===== src/rtl/reg_file_sb_pkg.sv =====
// reg_file_sb_pkg: shared defaults and sign-extension helper for the register file
package reg_file_sb_pkg;
  localparam int DEF_DATA_W      = 8;
  localparam int DEF_NUM_REGS    = 8;
  localparam int DEF_IMM_W       = 6;
  localparam int DEF_SHORT_IMM_W = 3;
  localparam int DEF_ADDR_W      = $clog2(DEF_NUM_REGS);
  function automatic logic [63:0] sext(input logic [63:0] v, input int w);
    logic [63:0] r;
    for (int i = 0; i < 64; i++) r[i] = (i < w) ? v[i] : v[w-1];
    return r;
  endfunction
endpackage


===== src/rtl/reg_file_sb_if.sv =====
// reg_file_sb_if: decode-stage bus between the core and the register file
interface reg_file_sb_if
  import reg_file_sb_pkg::*;
#(
  parameter int DATA_W = DEF_DATA_W,
  parameter int ADDR_W = DEF_ADDR_W,
  parameter int IMM_W  = DEF_IMM_W
);
  logic [ADDR_W-1:0] Rd1_Reg;
  logic              Rd1_En;
  logic [DATA_W-1:0] Rd1_Data;
  logic [ADDR_W-1:0] Rd2_Reg;
  logic              Rd2_En;
  logic [DATA_W-1:0] Rd2_Data;
  logic [ADDR_W-1:0] Wr_Reg;
  logic [DATA_W-1:0] Wr_Data;
  logic              RegWrite;
  logic              Issue_Valid;
  logic [ADDR_W-1:0] Issue_Dest;
  logic              Issue_Ready;
  logic              Issue_Err;
  logic              Stall;
  logic [IMM_W-1:0]  Immediate_Raw;
  logic              ImmSel;
  logic [DATA_W-1:0] Imm_Data;
  modport master (
    output Rd1_Reg, Rd1_En, Rd2_Reg, Rd2_En, Wr_Reg, Wr_Data, RegWrite,
           Issue_Valid, Issue_Dest, Immediate_Raw, ImmSel,
    input  Rd1_Data, Rd2_Data, Issue_Ready, Issue_Err, Stall, Imm_Data
  );
  modport slave (
    input  Rd1_Reg, Rd1_En, Rd2_Reg, Rd2_En, Wr_Reg, Wr_Data, RegWrite,
           Issue_Valid, Issue_Dest, Immediate_Raw, ImmSel,
    output Rd1_Data, Rd2_Data, Issue_Ready, Issue_Err, Stall, Imm_Data
  );
endinterface


===== src/rtl/reg_file_sb_scoreboard.sv =====
// reg_scoreboard: pending-write busy bits, issue legality and read-stall generation
module reg_scoreboard #(
  parameter int NUM_REGS = 8,
  parameter int ADDR_W   = $clog2(NUM_REGS),
  parameter int ZERO_REG = 0
) (
  input  logic              Clk,
  input  logic              Reset_n,
  input  logic [ADDR_W-1:0] i_rd1_reg,
  input  logic              i_rd1_en,
  input  logic [ADDR_W-1:0] i_rd2_reg,
  input  logic              i_rd2_en,
  input  logic [ADDR_W-1:0] i_wr_reg,
  input  logic              i_wr_en,
  input  logic              i_issue_valid,
  input  logic [ADDR_W-1:0] i_issue_dest,
  output logic              o_issue_ready,
  output logic              o_issue_err,
  output logic              o_stall
);
  logic [NUM_REGS-1:0] r_busy;
  logic [NUM_REGS-1:0] w_set;
  logic [NUM_REGS-1:0] w_clr;
  logic                w_dest_zero;
  logic                w_pend1;
  logic                w_pend2;
  logic                r_err;
  // issue legality, set/clear masks and per-port hazard detection
  always_comb begin
    w_dest_zero = (ZERO_REG != 0) && (i_issue_dest == '0);
    o_issue_ready = ~r_busy[i_issue_dest] | (i_wr_en && i_wr_reg == i_issue_dest) | w_dest_zero;
    w_clr = '0;
    w_clr[i_wr_reg] = i_wr_en;
    w_set = '0;
    w_set[i_issue_dest] = i_issue_valid & o_issue_ready & ~w_dest_zero;
    w_pend1 = r_busy[i_rd1_reg] & ~(i_wr_en && i_wr_reg == i_rd1_reg);
    w_pend2 = r_busy[i_rd2_reg] & ~(i_wr_en && i_wr_reg == i_rd2_reg);
    o_stall = (i_rd1_en & w_pend1) | (i_rd2_en & w_pend2);
  end
  // busy vector update (a new producer outranks a completing write) and error pulse
  always_ff @(posedge Clk or negedge Reset_n) begin
    if (!Reset_n) begin
      r_busy <= '0;
      r_err  <= 1'b0;
    end else begin
      r_busy <= (r_busy & ~w_clr) | w_set;
      r_err  <= i_issue_valid & ~o_issue_ready;
    end
  end
  assign o_issue_err = r_err;
endmodule


===== src/rtl/reg_file_sb.sv =====
// reg_file_sb: two-read/one-write register file with bypass, scoreboard and immediate extender
module reg_file_sb
  import reg_file_sb_pkg::*;
#(
  parameter int DATA_W      = DEF_DATA_W,
  parameter int NUM_REGS    = DEF_NUM_REGS,
  parameter int IMM_W       = DEF_IMM_W,
  parameter int SHORT_IMM_W = DEF_SHORT_IMM_W,
  parameter int ZERO_REG    = 0
) (
  input logic          Clk,
  input logic          Reset_n,
  reg_file_sb_if.slave bus
);
  localparam int ADDR_W = $clog2(NUM_REGS);
  logic [DATA_W-1:0] r_mem [NUM_REGS];
  logic              w_wr_ok;
  logic [63:0]       w_long;
  logic [63:0]       w_short;
  // combinational reads with write bypass, hard-wired zero register and immediate select
  always_comb begin
    w_wr_ok = bus.RegWrite & ~((ZERO_REG != 0) && bus.Wr_Reg == '0);
    bus.Rd1_Data = ((ZERO_REG != 0) && bus.Rd1_Reg == '0) ? '0 :
                   (w_wr_ok && bus.Wr_Reg == bus.Rd1_Reg) ? bus.Wr_Data : r_mem[bus.Rd1_Reg];
    bus.Rd2_Data = ((ZERO_REG != 0) && bus.Rd2_Reg == '0) ? '0 :
                   (w_wr_ok && bus.Wr_Reg == bus.Rd2_Reg) ? bus.Wr_Data : r_mem[bus.Rd2_Reg];
    w_long  = sext(64'(bus.Immediate_Raw), IMM_W);
    w_short = sext(64'(bus.Immediate_Raw), SHORT_IMM_W);
    bus.Imm_Data = bus.ImmSel ? w_long[DATA_W-1:0] : w_short[DATA_W-1:0];
  end
  // storage: each register resets to its own index, then takes permitted writes
  always_ff @(posedge Clk or negedge Reset_n) begin
    if (!Reset_n) begin
      for (int i = 0; i < NUM_REGS; i++) r_mem[i] <= DATA_W'(i);
    end else if (w_wr_ok) begin
      r_mem[bus.Wr_Reg] <= bus.Wr_Data;
    end
  end
  reg_scoreboard #(
    .NUM_REGS(NUM_REGS),
    .ADDR_W  (ADDR_W),
    .ZERO_REG(ZERO_REG)
  ) u_sb (
    .Clk          (Clk),
    .Reset_n      (Reset_n),
    .i_rd1_reg    (bus.Rd1_Reg),
    .i_rd1_en     (bus.Rd1_En),
    .i_rd2_reg    (bus.Rd2_Reg),
    .i_rd2_en     (bus.Rd2_En),
    .i_wr_reg     (bus.Wr_Reg),
    .i_wr_en      (bus.RegWrite),
    .i_issue_valid(bus.Issue_Valid),
    .i_issue_dest (bus.Issue_Dest),
    .o_issue_ready(bus.Issue_Ready),
    .o_issue_err  (bus.Issue_Err),
    .o_stall      (bus.Stall)
  );
endmodule


===== src/flat_wrapper.sv =====
// flat-port wrapper written by rule: the top's interface ports become plain ports
module reg_file_sb_flat import reg_file_sb_pkg::*;
#(
  parameter int DATA_W      = DEF_DATA_W,
  parameter int NUM_REGS    = DEF_NUM_REGS,
  parameter int IMM_W       = DEF_IMM_W,
  parameter int SHORT_IMM_W = DEF_SHORT_IMM_W,
  parameter int ZERO_REG    = 0
)
  (Clk, Reset_n, bus_Rd1_Reg, bus_Rd1_En, bus_Rd2_Reg, bus_Rd2_En, bus_Wr_Reg, bus_Wr_Data, bus_RegWrite, bus_Issue_Valid, bus_Issue_Dest, bus_Immediate_Raw, bus_ImmSel, bus_Rd1_Data, bus_Rd2_Data, bus_Issue_Ready, bus_Issue_Err, bus_Stall, bus_Imm_Data);
  reg_file_sb_if #(.DATA_W(DATA_W), .IMM_W(IMM_W)) bus_i ();
  input logic Clk;
  input logic Reset_n;
  input wire logic [$bits(bus_i.Rd1_Reg)-1:0] bus_Rd1_Reg;
  input wire logic [$bits(bus_i.Rd1_En)-1:0] bus_Rd1_En;
  input wire logic [$bits(bus_i.Rd2_Reg)-1:0] bus_Rd2_Reg;
  input wire logic [$bits(bus_i.Rd2_En)-1:0] bus_Rd2_En;
  input wire logic [$bits(bus_i.Wr_Reg)-1:0] bus_Wr_Reg;
  input wire logic [$bits(bus_i.Wr_Data)-1:0] bus_Wr_Data;
  input wire logic [$bits(bus_i.RegWrite)-1:0] bus_RegWrite;
  input wire logic [$bits(bus_i.Issue_Valid)-1:0] bus_Issue_Valid;
  input wire logic [$bits(bus_i.Issue_Dest)-1:0] bus_Issue_Dest;
  input wire logic [$bits(bus_i.Immediate_Raw)-1:0] bus_Immediate_Raw;
  input wire logic [$bits(bus_i.ImmSel)-1:0] bus_ImmSel;
  output wire logic [$bits(bus_i.Rd1_Data)-1:0] bus_Rd1_Data;
  output wire logic [$bits(bus_i.Rd2_Data)-1:0] bus_Rd2_Data;
  output wire logic [$bits(bus_i.Issue_Ready)-1:0] bus_Issue_Ready;
  output wire logic [$bits(bus_i.Issue_Err)-1:0] bus_Issue_Err;
  output wire logic [$bits(bus_i.Stall)-1:0] bus_Stall;
  output wire logic [$bits(bus_i.Imm_Data)-1:0] bus_Imm_Data;
  assign bus_i.Rd1_Reg = bus_Rd1_Reg;
  assign bus_i.Rd1_En = bus_Rd1_En;
  assign bus_i.Rd2_Reg = bus_Rd2_Reg;
  assign bus_i.Rd2_En = bus_Rd2_En;
  assign bus_i.Wr_Reg = bus_Wr_Reg;
  assign bus_i.Wr_Data = bus_Wr_Data;
  assign bus_i.RegWrite = bus_RegWrite;
  assign bus_i.Issue_Valid = bus_Issue_Valid;
  assign bus_i.Issue_Dest = bus_Issue_Dest;
  assign bus_i.Immediate_Raw = bus_Immediate_Raw;
  assign bus_i.ImmSel = bus_ImmSel;
  assign bus_Rd1_Data = bus_i.Rd1_Data;
  assign bus_Rd2_Data = bus_i.Rd2_Data;
  assign bus_Issue_Ready = bus_i.Issue_Ready;
  assign bus_Issue_Err = bus_i.Issue_Err;
  assign bus_Stall = bus_i.Stall;
  assign bus_Imm_Data = bus_i.Imm_Data;
  reg_file_sb #(.DATA_W(DATA_W), .NUM_REGS(NUM_REGS), .IMM_W(IMM_W), .SHORT_IMM_W(SHORT_IMM_W), .ZERO_REG(ZERO_REG)) u_core (.Clk(Clk), .Reset_n(Reset_n), .bus(bus_i));
endmodule

===== config.mk =====
export PLATFORM = asap7
export DESIGN_NAME = reg_file_sb_flat
export DESIGN_NICKNAME = d
export VERILOG_FILES = /design/src/rtl/reg_file_sb_pkg.sv /design/src/rtl/reg_file_sb_if.sv /design/src/rtl/reg_file_sb_scoreboard.sv /design/src/rtl/reg_file_sb.sv /design/src/flat_wrapper.sv
export SDC_FILE = /design/constraint.sdc
export NUM_CORES = 1
export LEC_CHECK = 0
export BUFFER_PORTS_ARGS = -buffer_cell BUFx2_ASAP7_75t_R
export CAP_MARGIN = 10
export CORE_ASPECT_RATIO = 1.75
export CORE_MARGIN = 1
export CORE_UTILIZATION = 46
export CORNER = WC
export CTS_CLUSTER_DIAMETER = 10
export CTS_CLUSTER_SIZE = 8
export DETAILED_ROUTE_END_ITERATION = 12
export GPL_TIMING_DRIVEN = 0
export HOLD_SLACK_MARGIN = 10.0
export PLACE_DENSITY_LB_ADDON = 0.15
export SLEW_MARGIN = 20
export SYNTH_ARGS = -nofsm -noshare
export SYNTH_HDL_FRONTEND = slang
export SYNTH_SLANG_ARGS = --single-unit

===== constraint.sdc =====
# times in ps, capacitances in fF
create_clock -name Clk -period 730 [get_ports Clk]
set_clock_uncertainty 10 [all_clocks]
set_input_delay 73 -clock Clk [delete_from_list [all_inputs] [get_ports Clk]]
set_output_delay 73 -clock Clk [all_outputs]
set_load 5 [all_outputs]

### Word level (Yosys, flattened, before mapping)

Cells that the tools add are included.

| operators by class | value |
|---|---|
| muxes and demuxes | 22 |
| reduce and logical (&&, ||, !) cells | 6 |
| equal/unequal tests | 3 |
| magnitude comparators | 10 |
| bitwise gates (word level) | 20 |

Operators with widths:

| cell | count |
|---|---|
| $bwmux 64 | 1 |
| $mux 8 | 8 |
| $bmux 8 s3 | 2 |
| $and 8x8->8 | 3 |
| $demux 8 s3 | 1 |
| $lt 3x4->1 const B | 4 |
| $ge 4x4->1 const B | 3 |
| $not 3->4 | 3 |
| $bmux 1 s3 | 3 |
| $eq 3x3->1 | 3 |
| $not 8->8 | 1 |
| $or 8x8->8 | 1 |
| $and 1x1->1 | 6 |
| $demux 1 s3 | 2 |
| $ge 3x1->1 const B | 2 |
| $logic_and 1x1->1 | 6 |
| $mux 1 | 5 |
| $lt 4x1->1 const B | 1 |
| $not 1->1 | 4 |
| $or 1x1->1 | 2 |

| word-level totals | value |
|---|---|
| output and inout bits | 27 |
| register bits after elaboration | 73 |

### Logic depth before layout (Yosys ltp)

Gate-level depths: netlist (run 1).

| logic depth | value |
|---|---|
| depth in word-level cells | 8 |
| gate-level depth with buffers | 8 |
| mapped depth without buffers | 5 |

### Cells and area by module

Synthesis (run 1) repeated with hierarchy kept, for this count alone.

| unflattened totals | value |
|---|---|
| cells, all modules | 616 |
| area, all modules | 82.814 sq um |

By module, submodules not included:

| module | times used | seq. area each (sq um) | cells each | area an instance (sq um) |
|---|---|---|---|---|
| reg_file_sb | 1 | 24.261 | 501 | 69.124 |
| reg_scoreboard | 1 | 3.412 | 115 | 13.691 |

### Least setup slack after synthesis (run 1)

OpenSTA, ideal clock, no wires.

| path | value |
|---|---|
| path type | input port to output port |
| start point | in bus_Wr_Reg[0] |
| end point | out bus_Stall |
| path buffers | 2 |
| stages | 7 |
| data arrival time | 373.2 ps |
| data required time | 647.0 ps |
| slack | 273.8 ps |
| cells stage by stage | BUFx2 > XNOR2x2 > NAND2x1 > OR3x1 > BUFx2 > AND5x1 > OR2x2 |

| between the ends | value |
|---|---|
| cells in the longest elaborated chain, start to end | 6 |

RTL lines:

| element | RTL line | text |
|---|---|---|
| start: declaration | flat_wrapper.sv:18 | `input wire logic [$bits(bus_i.Wr_Reg)-1:0] bus_Wr_Reg;` |
| $eq 3x3->1, on equally long branches | reg_file_sb_scoreboard.sv:36, reg_file_sb_scoreboard.sv:37 |  |
| $logic_and 1x1->1, on equally long branches | reg_file_sb_scoreboard.sv:36, reg_file_sb_scoreboard.sv:37 |  |
| $not 1->1, on equally long branches | reg_file_sb_scoreboard.sv:36, reg_file_sb_scoreboard.sv:37 |  |
| $and 1x1->1, on equally long branches | reg_file_sb_scoreboard.sv:36, reg_file_sb_scoreboard.sv:37 |  |
| $and 1x1->1 | reg_file_sb_scoreboard.sv:38 | `o_stall = (i_rd1_en & w_pend1) \| (i_rd2_en & w_pend2);` |
| $or 1x1->1 * | reg_file_sb_scoreboard.sv:38 |  |
| end: declaration | flat_wrapper.sv:29 | `output wire logic [$bits(bus_i.Stall)-1:0] bus_Stall;` |

Every way passes the cells marked *; elsewhere a longest branch is shown, timed or not.

### Final worst setup path (run 1)

| path | value |
|---|---|
| start point | reg u_core.u_sb.r_busy[3] |
| end point | out bus_Issue_Ready |

| between the ends | value |
|---|---|
| cells in the longest elaborated chain, start to end | 4 |

RTL lines:

| element | RTL line | text |
|---|---|---|
| start: declaration | reg_file_sb_scoreboard.sv:21 | `logic [NUM_REGS-1:0] r_busy;` |
| start signal: assignment | reg_file_sb_scoreboard.sv:46 | `r_busy <= (r_busy & ~w_clr) \| w_set;` |
| $bmux 1 s3 | reg_file_sb_scoreboard.sv:31 | `o_issue_ready = ~r_busy[i_issue_dest] \| (i_wr_en && i_wr_reg == i_issue_dest) \| w_dest_zero;` |
| $mux 1 (not written as such) | reg_file_sb_scoreboard.sv:31 |  |
| $not 1->1 | reg_file_sb_scoreboard.sv:31 |  |
| $or 1x1->1 | reg_file_sb_scoreboard.sv:31 |  |
| end: declaration | flat_wrapper.sv:27 | `output wire logic [$bits(bus_i.Issue_Ready)-1:0] bus_Issue_Ready;` |

No other way between the ends. The select of a mux whose other input is x is not followed.

==> results.md, run 1 <==
* TritonCTS Buffers at 9
* Layout net count at 732
* Critical Path Fanout Max at 10
* Sw Share at 0.3486
* Pleak at 802.4 nW
* Cell count of the worst reg-to-reg path at 7
* CTS tree: built
* Sw Pwr at 107.0 uW
* Final worst path period share at 0.7462
* Critical R2R Capture: u_core.u_sb.r_busy[5]
* Total track usage at 0.1103
* Drt pass-1 iters at 3
* Fin Setup TNS at 0 ps
* Height of the chip at about 19 um
* Total Routed Length at 1934 um
* Filler instances at 927
* Post-synthesis cell type count at 26
* CTS HTree Levels at 3
* CTS clock-pin slew for the worst setup and hold paths at 34 ps
* Kind of critical path: reg2out
* Cell Rows at 61
* Grt ovf at 0
* Final worst path period need at 544.7 ps
* Flop2flop setup slack at 318 ps
* DIE WIDTH at 11.51 um
* Vias at 5787
* IR drop worst, VDD at 1445 uV
* Syn Area/Cell at 0.1276 um2
* Placed instance area at 82.92 um2
* Multi-input gate area at 38.02 um2
* DP Wirelength at about 1500 um
* WL per Instance at 2.344 um
* Max cap viols at 0
* Largest area contributor in the netlist: DFFASRHQNx1
* Most used cell, CP: AO21x1
* Area grow syn2layout at 17.07%
* Share of cells above drive strength 1 at 0.3898
* Mapped Area at 72.75 um2
* Design area at 85.18 um2
* Largest net degree at the start of global routing at 27
* Top cell type's share of synthesized area at 0.3804
* Status: completed
* Critical R2R Launch: u_core.u_sb.r_busy[3]
* Post-route ant nets at 0
* Post-synthesis sequential area ratio at 0.3804
* Logic pwr share at 0.374
* Slowest-stage cell, CP: DFFASRHQNx1
* Seq pwr share at 0.404
* Worst slew pin tran at 164.9 ps
* CORE AREA at 155.6 um2
* Initial Utilization at 0.4674
* Vias in the first global route at 5410
* Element type at the critical path start: flop
* HP Start: bus_Wr_Data[3]
* Fin. Hold Viols at 0
* 1st-iter DRT viols at 113
* IO Port Bufs at 39
* Drc violations at 0
* Hold-fix buffers, CTS at 5
* RSZ-0062 raised after global routing: false
* Setup Buffers After CTS at 0
* FF/Latch Area at about 28 um2
* Hold Path Class: in2reg
* Endpoints failing setup at 0
* Synth Instances at 570
* Clock group share of total power at 0.222
* Worst skew pair latency at roughly 94 ps
* RePlAce Congestion at 0.6074
* Commonest cells after routing, fill and taps aside: NAND2x1 (91), BUFx2 (84), DFFASRHQNx1 (73), TIEHIx1 (73), OA211x2 (67)
* Clk sinks at 73
* Post-cts gate resize count at 0
* IO Count at 60
* CTS Buffer Depth at 2
* Worst hold endpoint: u_core.r_mem[35]
* Fin. max-slew vios at 0
* Int Pwr at 199.1 uW
* Pwr Density at roughly 3600 nW/um2
* First-pass GRT wire length at 2913 um
* Critical Path Sink Type: primary output
* Largest cells by area after synthesis: DFFASRHQNx1 (38%), NAND2x1 (11%), OA211x2 (11%)
* Antenna Cells at 0
* Depth of the worst hold-timing path at 2
* Synthesis warning total at 1
* Critical Path RT at 647 ps
* Maximum clock frequency at 1.836 GHz
* Root Buffer: BUFx4
* CP cell instances: AND2x2, AO21x1, OA211x2, AO21x1, BUFx6f, BUFx2
* Crit-path max cell delay at 121 ps
* Yosys reg bits at 73
* Commonest non-fill, non-tap cell in the layout: NAND2x1
* Relative slew margins at 0.4847
* Die Area at 214.4 um2
* Critical Path AT at around 460 ps
* Vias/cell at 7.015
-- per-stage QoR --
step / worst slack [ps] / util / cells / power (mW) / hold WS, ps
after floorplan: 273.8 / - / 642 / 0.2147 / 20.16
final: 185.3 / 0.5473 / 825 / 0.3068 / 22.25
after global placement: 213.3 / 0.5288 / 803 / 0.2374 / 96.76
after CTS: 183.1 / 0.5473 / 825 / 0.3065 / 19.97
after global routing: 172.0 / 0.5473 / 825 / 0.3155 / 15.61
after detailed placement: 212.1 / 0.5327 / 805 / 0.2391 / 92.26
-- per-layer routing --
| layer | share of wire | track usage | vias up | wire length (um) |
|---|---|---|---|---|
| M4 | 0.076 | 0.02512 | 40 | 147 |
| M3 | 0.58 | 0.2643 | 350 | 1121 |
| M7 | 0 | 0 | - | 0 |
| M2 | 0.31 | 0.2062 | 3271 | 609 |
| M6 | 0 | 0 | 0 | 0 |
| M5 | 0.028 | 0.03503 | 0 | 55 |
| M1 | - | - | 2126 | - |
-- layout make-up --
type / count / share of cell area
well taps: 122 / 0.04177
clock inverters: 1 / 0.0008559
repair buffers: 46 / 0.04485
clock buffers: 14 / 0.02140
inverters: 54 / 0.02910
multi-input cells: 386 / 0.4464
plain buffers: 56 / 0.05324
flip-flops and latches: 73 / 0.3249
tie cells: 73 / 0.03749
-- worst max-delay path, delay by kind of cell, from the launching register on --
kind / cells / cell delay, ps
flops: 1 / 121
compound gates: 3 / 120
buf+inv: 2 / 77
simple gates: 1 / 48
-- Yosys cell counts --
cell and number:
BUFx3 11, INVx2 2, TIEHIx1 1, XNOR2x2 5, DFFASRHQNx1 73, AND4x1 5, OA211x2 67, AND3x1 6
AOI22x1 2, NOR2x1 34, OA21x2 39, AO32x1 6, OR2x2 3, OR4x1 3, BUFx6f 4, OR5x1 16
XOR2x2 4, NAND2x1 91, BUFx2 41, AND2x2 34, AND5x1 2, INVx3 3, OR3x1 11, NOR3x1 2
AO21x1 56, INVx1 49
-- kinds of logic after synthesis --
group | count (synthesis) | synth area share
xor+xnor | 9 | 0.01984
other cells | 1 | 0.0006012
compound gates | 170 | 0.2431
simple gates | 207 | 0.2597
buf+inv | 110 | 0.09639
flops | 73 | 0.3804
-- power by group through the flow --
| stage | combinational, mW | clock (mW) | sequential, mW |
|---|---|---|---|
| 2_1_floorplan | 0.0926 | 0 | 0.122 |
| 3_3_place_gp | 0.111 | 0 | 0.126 |
| 3_5_place_dp | 0.113 | 0 | 0.126 |
| 4_1_cts | 0.114 | 0.0684 | 0.124 |
| 5_1_grt | 0.119 | 0.0713 | 0.125 |
| 6_report | 0.115 | 0.0681 | 0.124 |
-- state kept, by name, summed over array words and instances, names as in the netlist --
signal / cells
u_core.u_sb.r_busy: 8
u_core.r_mem: 64
u_core.u_sb.o_issue_err: 1
-- worst max-delay path by stage --
stage | startpoint | end | cells after the start
detailed placement | bus_Rd2_Reg[0] | bus_Rd2_Data[4] | 7
floorplan | bus_Wr_Reg[0] | bus_Stall | 7
CTS | u_core.u_sb.r_busy[3] | bus_Issue_Ready | 6
global route | u_core.u_sb.r_busy[3] | bus_Issue_Ready | 6
finish | u_core.u_sb.r_busy[3] | bus_Issue_Ready | 6
global placement | bus_Rd2_Reg[0] | bus_Rd2_Data[4] | 7
Power figures use the tool's default switching activity.
==> run 2: changes to the inputs <==
--- a/config.mk
+++ b/config.mk
@@ -5,6 +5,7 @@
 export SDC_FILE = /design/constraint.sdc
 export NUM_CORES = 1
 export LEC_CHECK = 0
+export ABC_AREA = 1
 export BUFFER_PORTS_ARGS = -buffer_cell BUFx2_ASAP7_75t_R
 export CAP_MARGIN = 10
 export CORE_ASPECT_RATIO = 1.75
==> constraint.sdc (replaced) <==
# times in ps, capacitances in fF
create_clock -name Clk -period 440 [get_ports Clk]
set_clock_uncertainty 10 [all_clocks]
set_input_delay 44 -clock Clk [delete_from_list [all_inputs] [get_ports Clk]]
set_output_delay 44 -clock Clk [all_outputs]
set_load 5 [all_outputs]
==> run 2 against run 1 <==
Net effect: the flow now finishes with violations (negative setup slack); global-route usage rose by 0.80 points; first-iteration DRC count up 0.88%; total power grew 74%; routed wire length up 12%; register-to-register slack got worse by 270 ps; final cell count increased by 12%; sequential cell count unchanged; critical path type unchanged; largest cell class unchanged; highest routed layer unchanged.
==> results.md, run 2 <==
* Status: finished, violations left
* Failing checks: negative setup slack
* Setup ws final at -18.12 ps (-203.4 ps)
* Top Family by Delay on Critical Path: flip-flops
* CTS tree: built
* Total track usage at 0.1183 (+0.008005)
* Worst slew pin tran at 144.1 ps (-20.76 ps)
* RSZ-0062 raised after global routing: true
* IR drop worst, VDD at 2250 uV (+56%)
* Root Buffer: BUFx4
* TritonCTS Buffers at 9 (unchanged)
* Post-synthesis cell type count at 32 (+23%)
* Max cap viols at 0 (unchanged)
* CORE AREA at 161.8 um2 (+4.0%)
* Max reg flops at 64 (unchanged)
* WL per Instance at 2.356 um (+0.49%)
* Vias at 6360 (+9.9%)
* Buf+Inv Stages, Crit Path at 2 (unchanged)
* First-pass GRT wire length at 3213 um (+10%)
* Cell Rows at 62 (+1.6%)
* Slowest-stage cell, CP: DFFASRHQNx1
* Mapped Area at 76.09 um2 (+4.6%)
* Maximum clock frequency at 2.183 GHz
* DIE WIDTH at 11.72 um (+1.9%)
* Vias in the first global route at 5922 (+9.5%)
* Critical Path RT at 386 ps (-261 ps)
* Sw Pwr at 192.5 uW (+80%)
* Crit-path max cell delay at 106 ps (-16 ps)
* Pleak at 893.6 nW (+11%)
* Pwr Density at 5690 nW/um2 (+58%)
* Post-synth top cells: AO21x1 (181), NOR2x1 (77), DFFASRHQNx1 (73), OAI21x1 (45)
* Vias/cell at 6.898 (-1.7%)
* Largest area contributor in the netlist: DFFASRHQNx1
* Filler instances at 933 (+0.65%)
* Post-synthesis sequential area ratio at 0.3637 (-0.01669)
* Grt ovf at 0 (unchanged)
* Yosys reg bits at 73 (unchanged)
* DP Wirelength at 1596 um (+5.2%)
* FF/Latch Area at 27.67 um2 (unchanged)
* Endpoints failing setup at 2 (+2)
* Critical Path Sink Type: primary output
* Element type at the critical path start: flop
* Most frequent cell after synthesis: AO21x1
* IO Count at 60 (unchanged)
* Design area at 93.76 um2 (+10%)
* CTS HTree Levels at 3 (unchanged)
* CTS Buffer Depth at 2 (unchanged)
* CTS clock-pin slew for the worst setup and hold paths at 35 ps (about the same)
* Layout net count at 829 (+13%)
* Top cell type's share of synthesized area at 0.3637 (-0.01669)
* Fin. Hold Viols at 0 (unchanged)
* Seq pwr share at 0.388 (-0.016)
* Initial Utilization at 0.4703 (+0.002820)
* Logic pwr share at 0.434 (+0.060)
* Post-route ant nets at 0 (unchanged)
* Drc violations at 0 (unchanged)
* Share of async-settable or async-resettable flops after synthesis at 1.000 (unchanged)
* Clk sinks at 73 (unchanged)
* Relative slew margins at 0.5495 (+0.06487)
* IO Port Bufs at 42 (+7.7%)
* Final worst path period need at around 460 ps
* Synthesis warning total at 1 (unchanged)
* Placed instance area at 86.79 um2 (+4.7%)
* Int Pwr at 340.1 uW (+71%)
* Largest net degree at the start of global routing at 24 (-11%)
* Critical Path Fanout Max at 3 (-7)
* Synth Instances at 598 (+4.9%)
* Fin Setup TNS at -34.79 ps (-34.79 ps)
* Commonest non-fill, non-tap cell in the layout: AO21x1
* Sw Share at 0.3608 (+0.01224)
* Die Area at 222.9 um2 (+3.9%)
* Clock group share of total power at 0.177 (-0.045)
* Antenna Cells at 0 (unchanged)
* Multi-input gate area at 41.57 um2 (+9.3%)
* Most flops, register: u_core.r_mem
* Critical Path AT at 404 ps (-58 ps)
* RePlAce Congestion at 0.5988 (-1.4%)
* Core Util, Final at 0.5795 (+0.03221)
* Largest cells by area after synthesis: DFFASRHQNx1 (36%), AO21x1 (21%), NOR2x1 (8.9%)
* 1st-iter DRT viols at 114 (+0.88%)
* Area grow syn2layout at 23.22%
* Synth Flop Type: DFFASRHQNx1
* Total Routed Length at 2172 um (+12%)
* Height of the chip at 19.01 um (+2.0%)
* Commonest cells after routing, fill and taps aside: AO21x1 (181), BUFx2 (118), NOR2x1 (77)
* CP cell instances: BUFx3, AO21x1, OA21x2, NAND2x1, NAND3x1, NAND2x1, BUFx3
* Worst skew pair latency at 93 ps (-2 ps)
* Power Total at 533.5 uW (+74%)
* Final worst path period share at 1.041
* Share of cells above drive strength 1 at 0.3170 (-0.07272)
* Drt pass-1 iters at 3 (unchanged)
* Hold Path Class: in2reg
* Syn Area/Cell at 0.1272 um2 (-0.31%)
* Fin. max-slew vios at 0 (unchanged)
* Kind of critical path: reg2out
## run 2: changes by cell type after synthesis, sizes merged, moves of 19 or more
cell   before  now
OA21       39   18
AND2       34   14
AO21       56  182
OAI21       0   45
INV        54   27
NOR2       34   77
AND3        6   25
NAND2      91   35
OA211      67    1
## run 2: tightest hold or removal path: cells and delay by family
kind                   cells  cell delay [ps]
AO/OA/AOI/OAI              1               13
buffers and inverters      2               54
AND/OR/NAND/NOR            1               32
## run 2: area by class of cell
type | count | share of cell area
clock buffers | 13 | 0.01539
repair buffers | 115 | 0.1006
well taps | 124 | 0.03856
flip-flops and latches | 73 | 0.2951
inverters | 27 | 0.01664
multi-input cells | 438 | 0.4433
tie cells | 73 | 0.03405
plain buffers | 59 | 0.05629
## run 2: layer usage
metal  vias to the layer above  global-route usage  routed length, um
M2                        3521              0.2241                660
M3                         438              0.2822               1255
M7                           -                   0                  0
M1                        2328                   -                  -
M5                           0             0.03803                 77
M6                           0                   0                  0
M4                          73             0.02207                179
## run 2: path summary, 6_finish.rpt
check	start	endpoint	cells after the start	slack, ps
worst min-delay path	bus_Issue_Dest[0]	u_core.u_sb.r_busy[4]	4	15
min in group asynchronous	Reset_n	u_core.u_sb.r_busy[6]	5	34
max in group asynchronous	Reset_n	u_core.r_mem[33]	6	292
worst min register to register	u_core.r_mem[5]	u_core.r_mem[5]	2	99
worst max-delay path	u_core.u_sb.r_busy[3]	bus_Stall	7	-18
worst max register to register	u_core.u_sb.r_busy[6]	u_core.u_sb.r_busy[2]	8	48
## run 2: through the flow
stage | hold WS [ps] | std cells | worst slack [ps]
floorplan | -8.842 | 670 | 88.60
CTS | 10.41 | 891 | -19.40
finish | 15.00 | 922 | -18.12
global route | 10.76 | 922 | -37.86
detailed placement | 48.78 | 839 | 4.595
global placement | 73.22 | 836 | 7.872
## run 2: timing repair
action                                  CTS  global route
endpoints found under the hold margin   129             5
setup buffers                            20            30
hold buffers                             19             1
gates resized for setup                   6            12
pin swaps                                 3             8
endpoints found under the setup margin   13            18
## run 2: kinds of logic after synthesis
logic type,after synthesis,synth area share
buffers and inverters,86,0.08948
other,1,0.0005748
AOI/OAI and AO/OA,261,0.3275
xor gates and xnor gates,6,0.01303
and+or+nand+nor,171,0.2058
DFF,73,0.3637
## run 2: power by group through the flow
stage | clock network [mW] | logic [mW] | registers, mW
2_1_floorplan | 0 | 0.161 | 0.209
4_1_cts | 0.0959 | 0.214 | 0.209
6_report | 0.0945 | 0.232 | 0.207
3_3_place_gp | 0 | 0.190 | 0.216
5_1_grt | 0.101 | 0.240 | 0.209
3_5_place_dp | 0 | 0.194 | 0.216
==> run 3: changes to the inputs <==
--- a/config.mk
+++ b/config.mk
@@ -18,6 +18,7 @@
 export GPL_TIMING_DRIVEN = 0
 export HOLD_SLACK_MARGIN = 10.0
 export PLACE_DENSITY_LB_ADDON = 0.15
+export SKIP_CTS_REPAIR_TIMING = 1
 export SLEW_MARGIN = 20
 export SYNTH_ARGS = -nofsm -noshare
 export SYNTH_HDL_FRONTEND = slang
==> run 3 against run 2 <==
Net effect: global-route usage fell by 0.29 points; via count fell by 0.75%; the flow still finishes with violations (negative setup slack); combinational power fell by 2%; critical path depth did not move; fmax fell by 0.96%; critical endpoint is now bus_Issue_Ready; sequential share of layout area rose by 0.051 points; die area did not move; cell area fell by 0.17%; sequential power barely moved.
==> results.md, run 3 (same netlist as run 2, synthesis figures left out) <==
* CORE AREA at 161.8 um2 (unchanged)
* Total Routed Length at 2142 um (-1.4%)
* Die Area at 222.9 um2 (unchanged)
* CTS tree: built
* Drt pass-1 iters at 3 (unchanged)
* Relative slew margins at 0.5513 (+0.001772)
* Final worst path period share at 1.051 (+0.01014)
* Initial Utilization at 0.4703 (unchanged)
* Critical Path RT at 386 ps (about the same)
* Slowest-stage cell, CP: DFFASRHQNx1
* Most flops, register: u_core.r_mem
* Max reg flops at 64 (unchanged)
* RSZ-0062 raised after global routing: true
* Worst skew pair latency at 93 ps (about the same)
* Largest net degree at the start of global routing at 24 (unchanged)
* Fin Setup TNS at -43.99 ps (-9.198 ps)
* Crit-path max cell delay at 119 ps (+14 ps)
* Element type at the critical path start: flop
* Worst slew pin tran at 143.6 ps (-0.5670 ps)
* RePlAce Congestion at 0.5988 (unchanged)
* Layout net count at 827 (-0.24%)
* CP cell instances: NOR2x1, OAI21x1, AOI21x1, NOR2x1, OR2x2, BUFx3, BUFx6f
* Area grow syn2layout at 23.01%
* WP depth at 7 (unchanged)
* Setup ws final at -22.58 ps (-4.464 ps)
* DIE WIDTH at 11.72 um (unchanged)
* Failing checks: negative setup slack
* Cell count of the worst reg-to-reg path at 6 (-2)
* Hold Path Class: in2reg
* TritonCTS Buffers at 9 (unchanged)
* Status: finished, violations left
* WL per Instance at 2.328 um (-1.2%)
* Total track usage at 0.1154 (-0.002854)
* Post-route ant nets at 0 (unchanged)
* Fin. Hold Viols at 0 (unchanged)
* Final worst path period need at 462.6 ps (+4.464 ps)
* Kind of critical path: reg2out
* CTS Buffer Depth at 2 (unchanged)
* CTS HTree Levels at 3 (unchanged)
* DP Wirelength at 1596 um (unchanged)
* Worst hold endpoint: u_core.u_sb.r_busy[4]
* First-pass GRT wire length at 3131 um (-2.6%)
* Maximum clock frequency at 2.162 GHz (-0.96%)
* Endpoints failing setup at 2 (unchanged)
* Height of the chip at 19.01 um (unchanged)
* Fin Hold WS at 14.62 ps (-0.3761 ps)
* Commonest cells after routing, fill and taps aside: AO21x1 (181), BUFx2 (117), NOR2x1 (77)
* Critical R2R Launch: u_core.u_sb.r_busy[4]
* CTS clock-pin slew for the worst setup and hold paths at 34 ps (about the same)
* IR drop worst, VDD at 2229 uV (-0.94%)
* Root Buffer: BUFx4
* Critical Path Sink Type: primary output
* Design area at 93.60 um2 (-0.17%)
* Drc violations at 0 (unchanged)
* Pleak at 891.0 nW (-0.30%)
* Flop2flop setup slack at 92 ps (+44 ps)
* Max cap viols at 0 (unchanged)
* WL M3 at 1235 um (-1.6%)
* Most used cell, CP: NOR2x1
* Cell Rows at 62 (unchanged)
* Vias in the first global route at 5725 (-3.3%)
* IO Count at 60 (unchanged)
* Place WS at 4.595 ps (unchanged)
* Wl on M2 at 650 um (-1.5%)
* Share of cells above drive strength 1 at 0.3153 (-0.001716)
* Top Family by Delay on Critical Path: flip-flops
* Buf+Inv Stages, Crit Path at 2 (unchanged)
* Clk sinks at 73 (unchanged)
* Depth of the worst hold-timing path at 4 (unchanged)
* Grt ovf at 0 (unchanged)
* 1st-iter DRT viols at 97 (-15%)
* Critical Path AT at 409 ps (+4 ps)
* Routed M4 length at 185 um (+3.4%)
* HP Start: bus_Issue_Dest[0]
* Commonest non-fill, non-tap cell in the layout: AO21x1
* Vias at 6312 (-0.75%)
* Antenna Cells at 0 (unchanged)
* Placed instance area at 86.79 um2 (unchanged)
* Critical R2R Capture: u_core.u_sb.r_busy[2]
* Pwr Density at 5683 nW/um2 (-0.13%)
* Power Total at 531.9 uW (-0.30%)
* Vias/cell at 6.861 (-0.54%)
* Critical Path Fanout Max at 4 (+1)
* Fin. max-slew vios at 0 (unchanged)
* IO Port Bufs at 42 (unchanged)
==> run 3: worst max path at each step <==
stage | from | endpoint
floorplan | bus_Rd2_Reg[2] | bus_Rd2_Data[0]
global placement | bus_Rd1_Reg[0] | bus_Rd1_Data[2]
detailed placement | bus_Rd1_Reg[0] | bus_Rd1_Data[2]
CTS | u_core.u_sb.r_busy[1] | bus_Issue_Ready
global route | u_core.u_sb.r_busy[4] | bus_Issue_Ready
finish | u_core.u_sb.r_busy[4] | bus_Issue_Ready
==> run 3: power by group <==
group | leakage (nW) | switching [mW] | total, mW | internal, mW
Combinational | 691 | 0.111 | 0.228 | 0.117
Clock | 24.3 | 0.0492 | 0.0948 | 0.0456
Sequential | 176 | 0.0322 | 0.209 | 0.177
==> run 3: layer usage <==
metal / vias to the layer above / global-route usage / part of all wire
M1: 2325 / - / -
M2: 3484 / 0.2213 / 0.30
M3: 439 / 0.2719 / 0.58
M4: 64 / 0.02280 / 0.086
M5: 0 / 0.03785 / 0.033
M6: 0 / 0 / 0
M7: - / 0 / 0
==> run 3: tightest hold or removal path: stages <==
cell and delay, ps:
BUFx2 20, BUFx4f 33, OR3x1 32, OAI21x1 13
==> run 3: cell type report <==
| type | count | area [um2] |
|---|---|---|
| fillers | 947 | 68.21 |
| well taps | 124 | 3.616 |
| tie cells | 73 | 3.193 |
| flip-flops and latches | 73 | 27.67 |
| repair buffers | 113 | 9.273 |
| multi-input cells | 438 | 41.57 |
| inverters | 27 | 1.560 |
| clock buffers | 13 | 1.443 |
| plain buffers | 59 | 5.278 |
==> run 3: through the flow <==
| step | std cells | utilization |
|---|---|---|
| after floorplan | 670 | - |
| after global placement | 836 | 0.5310 |
| after detailed placement | 839 | 0.5364 |
| after CTS | 852 | 0.5453 |
| after global routing | 920 | 0.5785 |
| final | 920 | 0.5785 |
